**src/rtl/combo_pkg.sv**
```systemverilog
// Shared constants, state encoding and vector-to-stimulus mapping for the
// combo BIST sequencer and its golden reference model.
package combo_pkg;

  localparam logic [1:0] CH_MUX = 2'b00;
  localparam logic [1:0] CH_ENC = 2'b01;
  localparam logic [1:0] CH_DEC = 2'b10;

  localparam logic [3:0] MUX_FIRST = 4'd0;
  localparam logic [3:0] ENC_FIRST = 4'd8;
  localparam logic [3:0] DEC_FIRST = 4'd12;
  localparam logic [3:0] LAST      = 4'd15;

  typedef enum logic [1:0] {
    ST_IDLE  = 2'd0,
    ST_DRIVE = 2'd1,
    ST_CHECK = 2'd2,
    ST_DONE  = 2'd3
  } state_e;

  typedef struct packed {
    logic [1:0] choice;
    logic       sel;
    logic       i0;
    logic       i1;
    logic [3:0] enc_in;
    logic [1:0] dec_in;
  } stim_t;

  // Stimulus for a vector index; fields not used by the selected mode stay 0.
  function automatic stim_t vec_stim(input logic [3:0] idx);
    stim_t s;
    s = '0;
    if (idx < ENC_FIRST) begin
      s.choice = CH_MUX;
      {s.sel, s.i0, s.i1} = 3'(idx - MUX_FIRST);
    end else if (idx < DEC_FIRST) begin
      s.choice = CH_ENC;
      s.enc_in = 4'b0001 << (idx - ENC_FIRST);
    end else begin
      s.choice = CH_DEC;
      s.dec_in = 2'(idx - DEC_FIRST);
    end
    return s;
  endfunction

endpackage

```
**src/rtl/combo_ref.sv**
```systemverilog
// Golden model of the combo block: expected mux, one-hot encoder and
// 2-to-4 decoder responses for a given stimulus.
module combo_ref (
  input  logic       sel_i,
  input  logic       i0_i,
  input  logic       i1_i,
  input  logic [3:0] enc_in_i,
  input  logic [1:0] dec_in_i,
  output logic       mux_o,
  output logic [1:0] enc_o,
  output logic [3:0] dec_o
);

  assign mux_o = sel_i ? i1_i : i0_i;
  assign dec_o = 4'b0001 << dec_in_i;

  // Priority form; only one-hot inputs are ever checked.
  always_comb begin
    enc_o = 2'd0;
    if (enc_in_i[3])      enc_o = 2'd3;
    else if (enc_in_i[2]) enc_o = 2'd2;
    else if (enc_in_i[1]) enc_o = 2'd1;
  end

endmodule

```
**src/rtl/combo_bist.sv**
```systemverilog
// Start-triggered self-test sequencer: walks 16 vectors through combo,
// compares each response against combo_ref and records the results.
module combo_bist
  import combo_pkg::*;
#(
  parameter int SETTLE = 1,
  parameter int FAIL_W = 5
) (
  input  logic              clk,
  input  logic              rst_n,
  input  logic              start,
  input  logic              mux_out,
  input  logic [1:0]        enc_out,
  input  logic [3:0]        dec_out,
  output logic [1:0]        choice,
  output logic              sel,
  output logic              I0,
  output logic              I1,
  output logic [3:0]        enc_in,
  output logic [1:0]        dec_in,
  output logic              busy,
  output logic              done,
  output logic              pass,
  output logic [FAIL_W-1:0] fail_count,
  output logic [3:0]        first_fail
);

  localparam int CNT_W = (SETTLE > 1) ? $clog2(SETTLE) : 1;
  localparam logic [CNT_W-1:0] SETTLE_LAST = CNT_W'(SETTLE - 1);
  localparam logic [FAIL_W-1:0] FAIL_MAX = {FAIL_W{1'b1}};

  state_e            state_q, state_d;
  logic [3:0]        vec_q, vec_d;
  logic [CNT_W-1:0]  settle_q, settle_d;
  stim_t             stim_q, stim_d;
  logic              busy_q, busy_d;
  logic              done_q, done_d;
  logic [FAIL_W-1:0] fail_q, fail_d;
  logic [3:0]        first_q, first_d;

  logic       exp_mux;
  logic [1:0] exp_enc;
  logic [3:0] exp_dec;
  logic       mismatch;

  combo_ref u_ref (
    .sel_i    (stim_q.sel),
    .i0_i     (stim_q.i0),
    .i1_i     (stim_q.i1),
    .enc_in_i (stim_q.enc_in),
    .dec_in_i (stim_q.dec_in),
    .mux_o    (exp_mux),
    .enc_o    (exp_enc),
    .dec_o    (exp_dec)
  );

  // Only the response of the mode currently driven is meaningful.
  always_comb begin
    mismatch = 1'b0;
    case (stim_q.choice)
      CH_MUX:  mismatch = (mux_out != exp_mux);
      CH_ENC:  mismatch = (enc_out != exp_enc);
      CH_DEC:  mismatch = (dec_out != exp_dec);
      default: mismatch = 1'b0;
    endcase
  end

  always_comb begin
    state_d  = state_q;
    vec_d    = vec_q;
    settle_d = settle_q;
    stim_d   = stim_q;
    busy_d   = busy_q;
    done_d   = done_q;
    fail_d   = fail_q;
    first_d  = first_q;
    case (state_q)
      ST_IDLE, ST_DONE: begin
        if (start) begin
          state_d  = ST_DRIVE;
          vec_d    = MUX_FIRST;
          settle_d = '0;
          stim_d   = vec_stim(MUX_FIRST);
          busy_d   = 1'b1;
          done_d   = 1'b0;
          fail_d   = '0;
          first_d  = '0;
        end
      end
      ST_DRIVE: begin
        if (settle_q == SETTLE_LAST) state_d = ST_CHECK;
        else                         settle_d = settle_q + CNT_W'(1);
      end
      ST_CHECK: begin
        if (mismatch) begin
          // A zero count means no earlier failure, even after saturation.
          if (fail_q == '0)      first_d = vec_q;
          if (fail_q != FAIL_MAX) fail_d = fail_q + FAIL_W'(1);
        end
        if (vec_q == LAST) begin
          state_d = ST_DONE;
          stim_d  = '0;
          busy_d  = 1'b0;
          done_d  = 1'b1;
        end else begin
          state_d  = ST_DRIVE;
          vec_d    = vec_q + 4'd1;
          settle_d = '0;
          stim_d   = vec_stim(vec_q + 4'd1);
        end
      end
      default: state_d = ST_IDLE;
    endcase
  end

  always_ff @(posedge clk) begin
    if (!rst_n) begin
      state_q  <= ST_IDLE;
      vec_q    <= '0;
      settle_q <= '0;
      stim_q   <= '0;
      busy_q   <= 1'b0;
      done_q   <= 1'b0;
      fail_q   <= '0;
      first_q  <= '0;
    end else begin
      state_q  <= state_d;
      vec_q    <= vec_d;
      settle_q <= settle_d;
      stim_q   <= stim_d;
      busy_q   <= busy_d;
      done_q   <= done_d;
      fail_q   <= fail_d;
      first_q  <= first_d;
    end
  end

  assign choice     = stim_q.choice;
  assign sel        = stim_q.sel;
  assign I0         = stim_q.i0;
  assign I1         = stim_q.i1;
  assign enc_in     = stim_q.enc_in;
  assign dec_in     = stim_q.dec_in;
  assign busy       = busy_q;
  assign done       = done_q;
  assign pass       = done_q && (fail_q == '0);
  assign fail_count = fail_q;
  assign first_fail = first_q;

endmodule

```
**config.mk**
```make
export PLATFORM = ihp-sg13g2
export DESIGN_NAME = combo_bist
export DESIGN_NICKNAME = d
export VERILOG_FILES = /design/src/rtl/combo_pkg.sv /design/src/rtl/combo_ref.sv /design/src/rtl/combo_bist.sv
export SDC_FILE = /design/constraint.sdc
export NUM_CORES = 1
export LEC_CHECK = 0
export BUFFER_PORTS_ARGS = -buffer_cell sg13g2_buf_4
export CAP_MARGIN = 20
export CORE_MARGIN = 25
export CORE_UTILIZATION = 50
export DETAILED_ROUTE_END_ITERATION = 7
export PLACE_DENSITY = 0.77
export SLEW_MARGIN = 10
export SYNTH_ARGS = -nofsm -noshare
export SYNTH_HDL_FRONTEND = slang
export SYNTH_SLANG_ARGS = --single-unit
```
**constraint.sdc**
```tcl
create_clock -name clk -period 1.06 [get_ports clk]
set_input_delay 0.106 -clock clk [delete_from_list [all_inputs] [get_ports clk]]
set_output_delay 0.106 -clock clk [all_outputs]
set_load 0.02 [all_outputs]
```
# Yosys cells after proc, flatten, opt, wreduce, memory -nomap -nowiden
# Cells that the tools add are included.
word_totals:
  input_bits: 10
  wordCells: 89
  register_bits: 29
classes:
  magnitude_cmp: 2
  n_reduce_logical: 13
  addsub: 5
  shift: 2
  mux: 37
  n_eq_ne: 17
ops:
  columns: ["op", "count"]
  rows:
  - ["two-way mux 11 bit", 2]
  - ["one-hot mux 11 bit (2 select lines)", 1]
  - ["two-way mux 4 bit", 5]
  - ["two-way mux 2 bit", 8]
  - ["one-hot mux 4 bit (2 select lines)", 2]
  - ["two-way mux 5 bit", 3]
  - ["!= test 2 bit, second input constant", 7]
  - ["one-hot mux 5 bit (2 select lines)", 1]
  - ["< comparator 4 bit, second input constant", 2]
  - ["two-way mux 1 bit", 8]
  - ["AND reduction 4 bit", 2]
  - ["equality test 2 bit, second input constant", 3]
  - ["two-way mux 6 bit", 1]
  - ["one-hot mux 1 bit (3 select lines)", 2]
  - ["one-hot mux 2 bit (3 select lines)", 1]
  - ["AND reduction 2 bit", 3]
  - ["AND reduction 3 bit", 2]
  - ["adder 5 x 1 -> 5 bit, second input constant", 1]
  - ["zero test 5 bit", 1]
  - ["!= test 5 bit, second input constant", 1]
  - ["adder 4 x 1 -> 4 bit, second input constant", 1]
  - ["equality test 2 x 1 -> 1 bit, second input constant", 2]
  - ["equality test 4 bit, second input constant", 1]
  - ["zero test 2 bit", 2]
  - ["13 further kinds", 14]

# Depth between registers and ports, before layout
# Gate-level depths: netlist of run 1.
logic_depth:
  word_depth: 7
  ltp_mapped: 7
  depth_no_buf: 6

# Hierarchy
# From an unflattened synthesis of run 1, not the netlist that was laid out.
unflattened:
  hier_cells: 174
  area_unflattened_um2: 2824.6
modules_own_cells:
  columns: ["mod", "n_inst", "seq_area_each_um2", "area_per_inst_um2", "cells_each"]
  rows:
  - ["combo_bist", 1, 1371.7, 2744.8, 166]
  - ["combo_ref", 1, 0.0, 79.8, 8]

# Least setup slack after synthesis of run 1
# Ideal clock, no wire load.
synth_path:
  path_kind: "flip-flop to flip-flop"
  startpoint: "register stim_q (netlist bit sel)"
  endpoint: "register first_q[0], in the netlist first_fail[0]"
  t_arrival_ns: 1.094
  n_path_buf: 0
  stages_incl_launch_ff: 7
  period_less_slack_ns: 1.212
  required_time_ns: 0.942
  setup_slack_ns: -0.152
  path_cell_list: "dfrbpq_1 mux2_1 xor2_1 nor3_2 nor3_2 nand3_1 mux2_1"
synth_between:
  elab_chain_cells: 5
synth_rtl:
  columns: ["element", "line", "source"]
  rows:
  - ["start: declaration", "combo_bist.sv:35", "stim_t stim_q, stim_d;"]
  - ["start signal: assignment", "combo_bist.sv:130", "stim_q <= stim_d;"]
  - ["two-way mux 1 bit", "combo_ref.sv:14", "assign mux_o = sel_i ? i1_i : i0_i;"]
  - ["!= test 1 bit", "combo_bist.sv:61", "CH_MUX: mismatch = (mux_out != exp_mux);"]
  - ["one-hot mux 1 bit (3 select lines)", "combo_bist.sv:60", "case (stim_q.choice)"]
  - ["!= test 2 bit (no source line)", null, null]
  - ["AND reduction 4 bit (no source line)", null, null]
  - ["end signal: assignment", "combo_bist.sv:134", "first_q <= first_d;"]
  - ["end: declaration", "combo_bist.sv:39", "logic [3:0] first_q, first_d;"]
# No other way between the ends.
# A chain may end at the register's enable or synchronous reset.

# Worst setup path in the final report of run 1
layout_path:
  startpoint: "register stim_q (netlist bit enc_in[1])"
  endpoint: "register fail_q[2], in the netlist fail_count[2]"
layout_between:
  elab_chain_cells: 7
layout_rtl:
  columns: ["element", "line", "source"]
  rows:
  - ["two-way mux 1 bit", "combo_ref.sv:22", "else if (enc_in_i[1]) enc_o = 2'd1;"]
  - ["two-way mux 2 bit", "combo_ref.sv:21", "else if (enc_in_i[2]) enc_o = 2'd2;"]
  - ["two-way mux 2 bit", "combo_ref.sv:20", "if (enc_in_i[3]) enc_o = 2'd3;"]
  - ["!= test 2 bit", "combo_bist.sv:62", "CH_ENC: mismatch = (enc_out != exp_enc);"]
  - ["one-hot mux 1 bit (3 select lines)", "combo_bist.sv:60", null]
  - ["!= test 2 bit (no source line)", null, null]
  - ["AND reduction 4 bit (no source line)", null, null]
  - ["end signal: assignment", "combo_bist.sv:133", "fail_q <= fail_d;"]
  - ["end: declaration", "combo_bist.sv:38", "logic [FAIL_W-1:0] fail_q, fail_d;"]
# No other way between the ends.

==> results of run 1 <==
[registers in the layout, summed over array words and instances (netlist names)]
| register | cells |
|---|---|
| first_fail | 4 |
| done | 1 |
| enc_in | 4 |
| I0 | 1 |
| I1 | 1 |
| sel | 1 |
| fail_count | 5 |
| state_q | 2 |
| vec_q | 4 |
| busy | 1 |
| dec_in | 2 |
| choice | 2 |
[stage by stage]
| step | TNS, ps | area, sq um | cells |
|---|---|---|---|
| after global placement | -163.8 | 3690 | 266 |
| after detailed placement | -626.9 | 3690 | 266 |
| after CTS | -497.6 | 3847 | 278 |
| after floorplan | -340.7 | 3012 | 205 |
| after global routing | -1315 | 3977 | 285 |
| final | -622.8 | 3977 | 285 |
[critical path, stage by stage, from the launching register on]
cell,delay [ps]
dfrbpq_2,190
xnor2_1,90
a22oi_1,130
a21oi_2,100
nor3_2,130
buf_2,120
buf_2,80
and3_1,100
mux2_1,90
[routing by layer]
metal   track usage [%]  part of all wire (%)  up-vias
Metal1                -                     -      824
Metal2            15.32                    55      682
Metal3            7.652                    38       79
Metal4           0.7096                   7.5        0
Metal5                0                     0        -
[worst max path at each step]
stage	from	cells past startpoint	slack (ps)	to
6_report	enc_in[1]$_SDFFE_PN0P_	8	-90	fail_count[2]$_SDFFE_PN0P_
5_1_grt	enc_in[1]$_SDFFE_PN0P_	8	-160	fail_count[2]$_SDFFE_PN0P_
4_1_cts	enc_in[1]$_SDFFE_PN0P_	8	-80	fail_count[2]$_SDFFE_PN0P_
3_5_place_dp	enc_in[1]$_SDFFE_PN0P_	6	-120	first_fail[2]$_SDFFE_PN0P_
3_3_place_gp	dec_in[1]$_SDFFE_PN0P_	7	-40	fail_count[3]$_SDFFE_PN0P_
2_1_floorplan	sel$_SDFFE_PN0P_	6	-90	first_fail[0]$_SDFFE_PN0P_
[report_power, final]
part	internal (mW)	switching, mW
clock	0.206	0.223
combinational	0.0728	0.0911
sequential	1.44	0.00678
[cell families after synthesis]
family,count (synthesis)
buf+inv,11
other cells,1
compound gates,37
mux,8
flops,28
simple gates,89
xor+xnor,4
[cell type report]
type / count / area [sq um]
inverter: 7 / 38.10
fill: 222 / 1366
tie: 28 / 203.2
sequential: 28 / 1392
clock buffer: 8 / 94.35
multi-input combinational: 138 / 1410
timing repair buffer: 76 / 840.1
[cells in the mapped netlist]
library cell / n / area [sq um]
a21o_1: 1 / 12.70
a21oi_1: 12 / 108.9
a21oi_2: 2 / 29.03
a22oi_1: 10 / 108.5
and2_1: 15 / 136.1
and3_1: 3 / 38.10
and4_1: 1 / 14.52
buf_1: 4 / 29.03
dfrbpq_1: 28 / 1372
inv_1: 7 / 38.10
mux2_1: 7 / 127.0
mux2_2: 1 / 19.96
nand2_1: 10 / 72.58
nand2b_1: 7 / 63.50
nand3_1: 6 / 54.43
nand4_1: 1 / 10.89
nor2_1: 28 / 203.2
nor2b_1: 5 / 45.36
nor2b_2: 1 / 12.70
nor3_1: 7 / 63.50
nor3_2: 2 / 32.66
nor4_1: 1 / 10.89
o21ai_1: 12 / 108.9
or3_1: 1 / 12.70
or4_2: 1 / 16.33
tiehi: 1 / 7.258
xnor2_1: 1 / 14.52
xor2_1: 3 / 43.55
[timing repair]
action                     in CTS  in global routing
resized for setup               8                 17
hold endpoints to repair        0                  0
setup endpoints to repair      11                 25
pin swaps                       2                 10
setup buffers                   4                  7
==> impl_metrics.csv, run 1 <==
group,metric,value,unit
outcome,status,"finished, violations left",
outcome,violations,"negative setup slack",
timing,final-hold-violation-count,0,
global_route,grt_pass1_wl,9914,microns
cells_and_area,drive_gt1_share,26.32,%
timing,tightestPinTransition,189.0,ps
synth,synth_comb_area_leader,"simple AND/OR/NAND/NOR gates",
route,ant_nets,0,
clocking,root_buffer,"buf_4",
route,post-route-drc-count,0,
critical_path,r2r-start,"enc_in[1]$_SDFFE_PN0P_",
route,wl_metal2,3471,microns
global_route,grt_max_degree,9,
timing,maxSlewHeadroom,92.46,%
synth,ys.warnings.count,1,
route,drt_iter0_markers,156,
job,cap_violations,0,
placed_design,routabilityCongestion,0.5001,
hold_path,whs_endpoint,"state_q[0]$_SDFFE_PN0P_",
route,viasPerCell,5.561,
critical_path,r2r_end,"fail_count[2]$_SDFFE_PN0P_",
timing,post-route-min-period,1151,ps
clocking,cts_buffer_depth,2,
synth,yosys.area_share.simple,28.06,%
power_and_ir_drop,ir_worst_vdd,0.004760,V
synth,synth_xor_area_share,2.069,%
die,core,5343,sq um
die,num_rows,19,
cells_and_area,fin_util,74.43,%
synth,synth_compound_area_share,13.11,%
placed_design,place_ws,-123.6,ps
hold_path,holdPathStages,3,
timing,fin_ws,-90.78,ps
die,die_width,124.9,microns
synth,synth-seq-area-share,48.88,%
die,tap_cells,0,
critical_path,critPathRequiredTime,1150,ps
route,metal3_wirelength,2409,microns
die,pin_count,33,
hold_path,hp-start,"rst_n",
timing,slew_viol_final,0,
critical_path,critPathArrivalTime,1240,ps
clocking,cts_hold_buf,0,
timing,period_share,108.6,%
clocking,cts_tree,"done",
synth,synth.avg_cell_area,15.77,sq um
critical_path,reg2regPathDepth,8,
clocking,clock_sinks,28,
synth,synthesis.area,2807,sq um
placed_design,post-dp-hpwl,5152,microns
hold_path,holdCritPathClass,"in -> reg",
route,wirelength,6358,microns
clocking,clock_latency,200,ps
route,via_count,1585,
die,die-area,15610,sq um
global_route,grt_pass1_vias,1530,
die,initial_core_util,52.53,%
synth,synth_cell_types,28,
cells_and_area,final_nets,294,
critical_path,crit_type,"reg -> reg",
clocking,path_clk_slew,50,ps
timing,drv_fanout,0,
route,wl_per_cell,22.31,microns
power_and_ir_drop,p_total,2.040,mW
die,die_h,124.9,microns
global_route,grt_usage,5.668,%
synth,synth-seq-cells,28,
power_and_ir_drop,power.density,513.0,nW/um^2
critical_path,r2r_setup_slack,-90,ps
timing,fmax,869.0,MHz
critical_path,end_kind,"flop",
clocking,cts_htree_levels,2,
clocking,cts_buffers,5,
timing,fin_skew,6.159,ps
synth,synth.area.mux_share,5.237,%
timing,setup_viol,9,
synth,syn_inst,178,
cells_and_area,final_common_cell,"buf_1",
timing,rsz0062_at_grt,"true",
cells_and_area,final_cell_mix,"buf_1, buf_4, tiehi",
cells_and_area,areaGrowthSynthToFinish,41.69,%
route,metal4_length,476,microns
placed_design,portBuffers,32,
timing,whs,85.65,ps
route,dr.pass1.iters,4,
global_route,antenna_found_initial,0,
cells_and_area,n_antenna_cell,0,
power_and_ir_drop,p_leak,117.1,nW
critical_path,startpoint_type,"flop",
critical_path,critPathMaxFanout,3,
global_route,overflow,0,
Note: power is estimated with default switching activity, not from simulation.
==> run 2: changes to the inputs <==
Settings changed: SYNTH_HIERARCHICAL set to 1.
Clock period 1.06 ns to 1 ns, I/O delays scaled along.
==> run 2 against run 1 <==
The flow still finishes with violations (negative setup slack). Clock skew is 1.9 ps lower. Clock power grew 6.5%. Combinational power is 14% higher. Via count down 3.1%. Sequential power rose by 6%. Register-to-register slack got worse by 110 ps. Power increased by 6.7%.
==> impl_metrics.csv, run 2 <==
group,metric,value,unit
synth,synth.avg_cell_area,16.24,sq um
route,viasPerCell,5.486,
timing,final-hold-violation-count,0,
hold_path,holdCritPathClass,"in -> reg",
global_route,grt_usage,5.345,%
clocking,cts_tree,"done",
critical_path,crit_type,"reg -> reg",
route,ant_nets,0,
cells_and_area,areaGrowthSynthToFinish,40.91,%
synth,synth-seq-area-share,48.56,%
power_and_ir_drop,p_leak,110.1,nW
die,num_rows,19,
cells_and_area,fin_util,74.50,%
synth,yosysMostFrequentCell,"dfrbpq_1",
timing,fmax,833.9,MHz
timing,fin_ws,-199.1,ps
global_route,overflow,0,
power_and_ir_drop,intPower,1.834,mW
synth,synthesis.area,2825,sq um
route,via_count,1536,
timing,tightestPinTransition,172.6,ps
die,die-area,15670,sq um
timing,setup_viol,10,
timing,post-route-min-period,1199,ps
cells_and_area,nFillCells,250,
global_route,grt_pass1_vias,1517,
die,die_width,125.2,microns
timing,whs,160.9,ps
placed_design,post-dp-hpwl,4771,microns
power_and_ir_drop,ir_worst_vdd,0.006754,V
route,wl_per_cell,21.18,microns
synth,ys.warnings.count,4,
cells_and_area,final_common_cell,"buf_4",
power_and_ir_drop,p_total,2.177,mW
synth,syn_inst,174,
cells_and_area,drive_gt1_share,24.64,%
power_and_ir_drop,power.density,546.9,nW/um^2
cells_and_area,n_antenna_cell,0,
synth,synthTopCellsByCount,"dfrbpq_1, nor2_1, a22oi_1, nand2_1, o21ai_1",
global_route,grt_max_degree,9,
synth,synthDominantCellAreaShare,48.56,%
timing,rsz0062_at_grt,"true",
clocking,cts_buffers,5,
global_route,use_metal4,0,%
global_route,grt_use_metal2,14.28,%
global_route,grt_pass1_wl,9518,microns
outcome,violations,"negative setup slack",
synth,synth-seq-cells,28,
cells_and_area,fin_area,3981,sq um
synth,synth.area.top_cells,"dfrbpq_1, nor2_1, a22oi_1",
timing,drv_fanout,0,
route,drt_iter0_markers,94,
critical_path,startpoint_type,"flop",
clocking,cts_htree_levels,2,
power_and_ir_drop,clkPwrFrac,21.1,%
cells_and_area,layoutNonFillerInstCount,280,
clocking,cts_buffer_depth,2,
synth,synth_cell_types,33,
placed_design,dp_cells,263,
timing,setup_tns,-1736,ps
critical_path,startpoint,"dec_in[0]$_SDFFE_PN0P_",
clocking,path_clk_slew,50,ps
clocking,root_buffer,"buf_4",
die,die_h,125.2,microns
route,dr.pass1.iters,4,
critical_path,critPathMaxFanout,8,
synth,synth_ff_type,"dfrbpq_1",
cells_and_area,largest_reg_flops,5,
clocking,cts_hold_buf,0,
placed_design,place_ws,-213.3,ps
power_and_ir_drop,power.switching,0.3434,mW
placed_design,place_area,3727,sq um
power_and_ir_drop,pwr-share-comb,8.6,%
timing,period_share,119.9,%
critical_path,r2r-start,"dec_in[0]$_SDFFE_PN0P_",
die,pin_count,33,
die,tap_cells,0,
clocking,clock_latency,200,ps
route,post-route-drc-count,0,
power_and_ir_drop,seq_power_share,70.3,%
job,cap_violations,0,
critical_path,critPathRequiredTime,1080,ps
timing,slew_viol_final,0,
critical_path,critPathArrivalTime,1280,ps
timing,fin_skew,4.241,ps
critical_path,end_kind,"flop",
cells_and_area,final_cell_mix,"buf_4, buf_1, tiehi",
global_route,antenna_found_initial,0,
hold_path,hp-start,"start",
placed_design,portBuffers,32,
outcome,status,"finished, violations left",
route,wirelength,5930,microns
cells_and_area,final_nets,289,
global_route,use_metal3,7.856,%
clocking,clock_sinks,28,
global_route,top_usage_layer,"Metal2",
power_and_ir_drop,p_sw_share,15.77,%
die,core,5343,sq um
synth,synth_largest_area_cell,"dfrbpq_1",
placed_design,routabilityCongestion,0.5190,
die,initial_core_util,52.87,%
timing,maxSlewHeadroom,93.12,%
-- run 2: cell types whose count changed after synthesis, moves of 3 or more --
cell | previous run | this run
xnor2_1 | 1 | 7
and3_1 | 3 | 7
a21oi_1 | 12 | 9
nor3_1 | 7 | 3
or4_1 | 0 | 3
and2_1 | 15 | 6
nor2_1 | 28 | 20
-- run 2: kinds of logic after synthesis --
family / after synthesis / share of synthesized area, %
compound gates: 33 / 11.74
xor+xnor: 9 / 4.625
buf+inv: 16 / 4.496
flops: 28 / 48.56
mux: 6 / 3.854
other cells: 1 / 0.2569
simple gates: 81 / 26.47
-- run 2: final cells by class --
type                    count  area (sq um)  share of cell area (%)
clock buffers               8         94.35                   2.370
inverters                   8         43.55                   1.094
multi-input cells         129          1377                   34.59
flip-flops and latches     28          1381                   34.69
tie cells                  28         203.2                   5.105
repair buffers             79         881.8                   22.15
-- run 2: critical path: stages (launching register included) --
cell,delay (ps)
dfrbpq_2,200
buf_1,80
nor2b_2,50
xnor2_1,90
nand4_1,110
a221oi_1,170
buf_4,170
nor2_2,70
mux2_1,140
-- run 2: worst paths after layout --
| kind | endpoint | slack [ps] | depth (start not counted) |
|---|---|---|---|
| setup / recovery | first_fail[0]$_SDFFE_PN0P_ | -200 | 8 |
| setup reg to reg | first_fail[0]$_SDFFE_PN0P_ | -200 | 8 |
| hold / removal | state_q[1]$_SDFFE_PN0P_ | 160 | 4 |
| hold reg to reg | done$_SDFFE_PN0P_ | 320 | 2 |
-- run 2: repair_timing --
item / 4_1_cts / 5_1_grt
setup buffers: 3 / 6
endpoints found under the setup margin: 15 / 25
hold endpoints to repair: 0 / 0
pin swaps: 4 / 5
gates resized for setup: 5 / 15
-- run 2: metal layers --
metal	share of wire [%]	routed length (microns)
Metal2	55	3265
Metal3	42	2489
Metal4	3.0	175
Metal5	0	0
-- run 2: power by group through the flow --
stage	logic, mW	clock network, mW	registers, mW
3_3_place_gp	0.165	0	1.55
6_report	0.187	0.458	1.53
3_5_place_dp	0.168	0	1.55
4_1_cts	0.170	0.474	1.53
2_1_floorplan	0.0930	0	1.56
5_1_grt	0.207	0.524	1.53
==> run 3: changes to the inputs <==
Settings changed: PLACE_DENSITY 0.77 to not set, PLACE_DENSITY_LB_ADDON set to 0.05.
==> run 3 against run 2 <==
The flow still finishes with violations (negative setup slack). Via count up 1.0%. Sequential share of layout area down 0.36 points. Routed wire length up 2.5%. Hold slack worse by 9.2 ps. Worst setup slack worse by 90 ps. Core utilization up 0.98 points. Global-route usage about the same. Critical path depth unchanged. Combinational power up 4%. Maximum frequency down 7.0%. Largest cell class is now multi-input gates. Largest power group unchanged. Highest routed layer unchanged.
==> impl_metrics.csv, run 3 (synthesis gave the netlist of run 2 again) <==
group,metric,value,unit
die,num_rows,19,
route,wl_metal2,3354,microns
cells_and_area,n_antenna_cell,0,
die,die-area,15670,sq um
clocking,cts_buffer_depth,2,
timing,post-route-min-period,1290,ps
route,post-route-drc-count,0,
power_and_ir_drop,power.density,543.5,nW/um^2
critical_path,crit_type,"reg -> reg",
power_and_ir_drop,pwr-share-comb,8.9,%
clocking,clock_latency,200,ps
global_route,grt_usage,5.371,%
timing,final-hold-violation-count,0,
power_and_ir_drop,seq_power_share,69.9,%
route,wirelength,6079,microns
power_and_ir_drop,intPower,1.837,mW
die,core,5343,sq um
cells_and_area,fin_util,75.48,%
cells_and_area,final_nets,296,
placed_design,place_ws,-276.3,ps
clocking,cts_buffers,5,
critical_path,end_kind,"flop",
route,metal4_length,253,microns
critical_path,critPathRequiredTime,1090,ps
critical_path,startpoint_type,"flop",
timing,fin_ws,-289.5,ps
timing,slew_viol_final,0,
route,ant_nets,0,
job,cap_violations,0,
timing,fmax,775.5,MHz
power_and_ir_drop,p_leak,105.9,nW
die,initial_core_util,52.87,%
outcome,violations,"negative setup slack",
cells_and_area,final_common_cell,"buf_1",
timing,setup_viol,10,
clocking,cts_tree,"done",
global_route,grt_pass1_wl,9691,microns
clocking,cts_htree_levels,2,
placed_design,routabilityCongestion,0.5269,
cells_and_area,final_cell_mix,"buf_1, buf_4, tiehi",
hold_path,holdCritPathClass,"in -> reg",
die,die_h,125.2,microns
die,tap_cells,0,
route,via_count,1552,
global_route,antenna_found_initial,0,
route,metal3_wirelength,2471,microns
route,drt_iter0_markers,84,
cells_and_area,largest_reg_flops,5,
route,dr.pass1.iters,4,
die,pin_count,33,
route,viasPerCell,5.408,
power_and_ir_drop,power.switching,0.3555,mW
global_route,grt_pass1_vias,1586,
die,die_width,125.2,microns
outcome,status,"finished, violations left",
timing,rsz0062_at_grt,"true",
timing,drv_fanout,0,
clocking,root_buffer,"buf_4",
timing,maxSlewHeadroom,93.12,%
power_and_ir_drop,p_sw_share,16.22,%
critical_path,critPathMaxFanout,8,
timing,period_share,129.0,%
placed_design,post-dp-hpwl,4765,microns
power_and_ir_drop,clkPwrFrac,21.2,%
global_route,grt_max_degree,9,
cells_and_area,areaGrowthSynthToFinish,42.77,%
clocking,clock_sinks,28,
timing,tightestPinTransition,172.5,ps
cells_and_area,nFillCells,257,
critical_path,critPathArrivalTime,1380,ps
timing,fin_skew,6.201,ps
cells_and_area,drive_gt1_share,24.74,%
global_route,overflow,0,
clocking,path_clk_slew,50,ps
power_and_ir_drop,ir_worst_vdd,0.006370,V
placed_design,portBuffers,32,
timing,setup_tns,-2363,ps
route,wl_per_cell,21.18,microns
## run 3: metrics by stage
stage                     power [mW]  hold WS (ps)  area, sq um  std cells
final                          2.192         151.6         4033        287
after floorplan                1.650         262.5         3030        201
after global placement         1.717         314.2         3736        266
after global routing           2.264         150.9         4033        287
after CTS                      2.177         143.5         3897        278
after detailed placement       1.721         312.2         3736        266
## run 3: what timing repair did
item | CTS | global route
setup endpoints to repair | 13 | 28
hold buffers | 0 | 0
pin swaps | 14 | 9
resized for setup | 8 | 16
setup buffers | 4 | 9
gates cloned | 0 | 0
## run 3: per-layer routing
metal   vias to the layer above  global-route usage [%]  part of all wire (%)
Metal1                      820                       -                     -
Metal2                      688                   13.81                    55
Metal3                       44                   8.197                    41
Metal4                        0                  0.1478                   4.2
Metal5                        -                       0                     0
## run 3: final timing paths
kind / start / to / slack, ps / cells after the start
worst max-delay path: dec_in[0]$_SDFFE_PN0P_ / fail_count[4]$_SDFFE_PN0P_ / -290 / 8
worst min-delay path: start / state_q[1]$_SDFFE_PN0P_ / 150 / 4
worst min register to register: enc_in[0]$_SDFFE_PN0P_ / enc_in[0]$_SDFFE_PN0P_ / 350 / 2
worst max register to register: dec_in[0]$_SDFFE_PN0P_ / fail_count[4]$_SDFFE_PN0P_ / -290 / 8
## run 3: final cells by class
cell class              count  area (sq um)  share of cell area (%)
tie cells                  28         203.2                   5.038
multi-input cells         129          1392                   34.50
repair buffers             86         916.3                   22.72
inverters                   8         43.55                   1.080
flip-flops and latches     28          1384                   34.32
clock buffers               8         94.35                   2.339
## run 3: power groups by stage
stage / sequential (mW) / combinational (mW) / clock, mW
floorplan: 1.56 / 0.0930 / 0
global route: 1.53 / 0.213 / 0.521
global placement: 1.55 / 0.166 / 0
finish: 1.53 / 0.195 / 0.465
detailed placement: 1.55 / 0.169 / 0
CTS: 1.53 / 0.172 / 0.475
## run 3: worst max-delay path, cell delays in order, from the launching register on
cell and delay, ps:
dfrbpq_2 220, and2_1 100, xnor2_1 100, nand4_1 150, a221oi_1 180, buf_2 170, buf_1 100, o21ai_1 80
and3_1 100
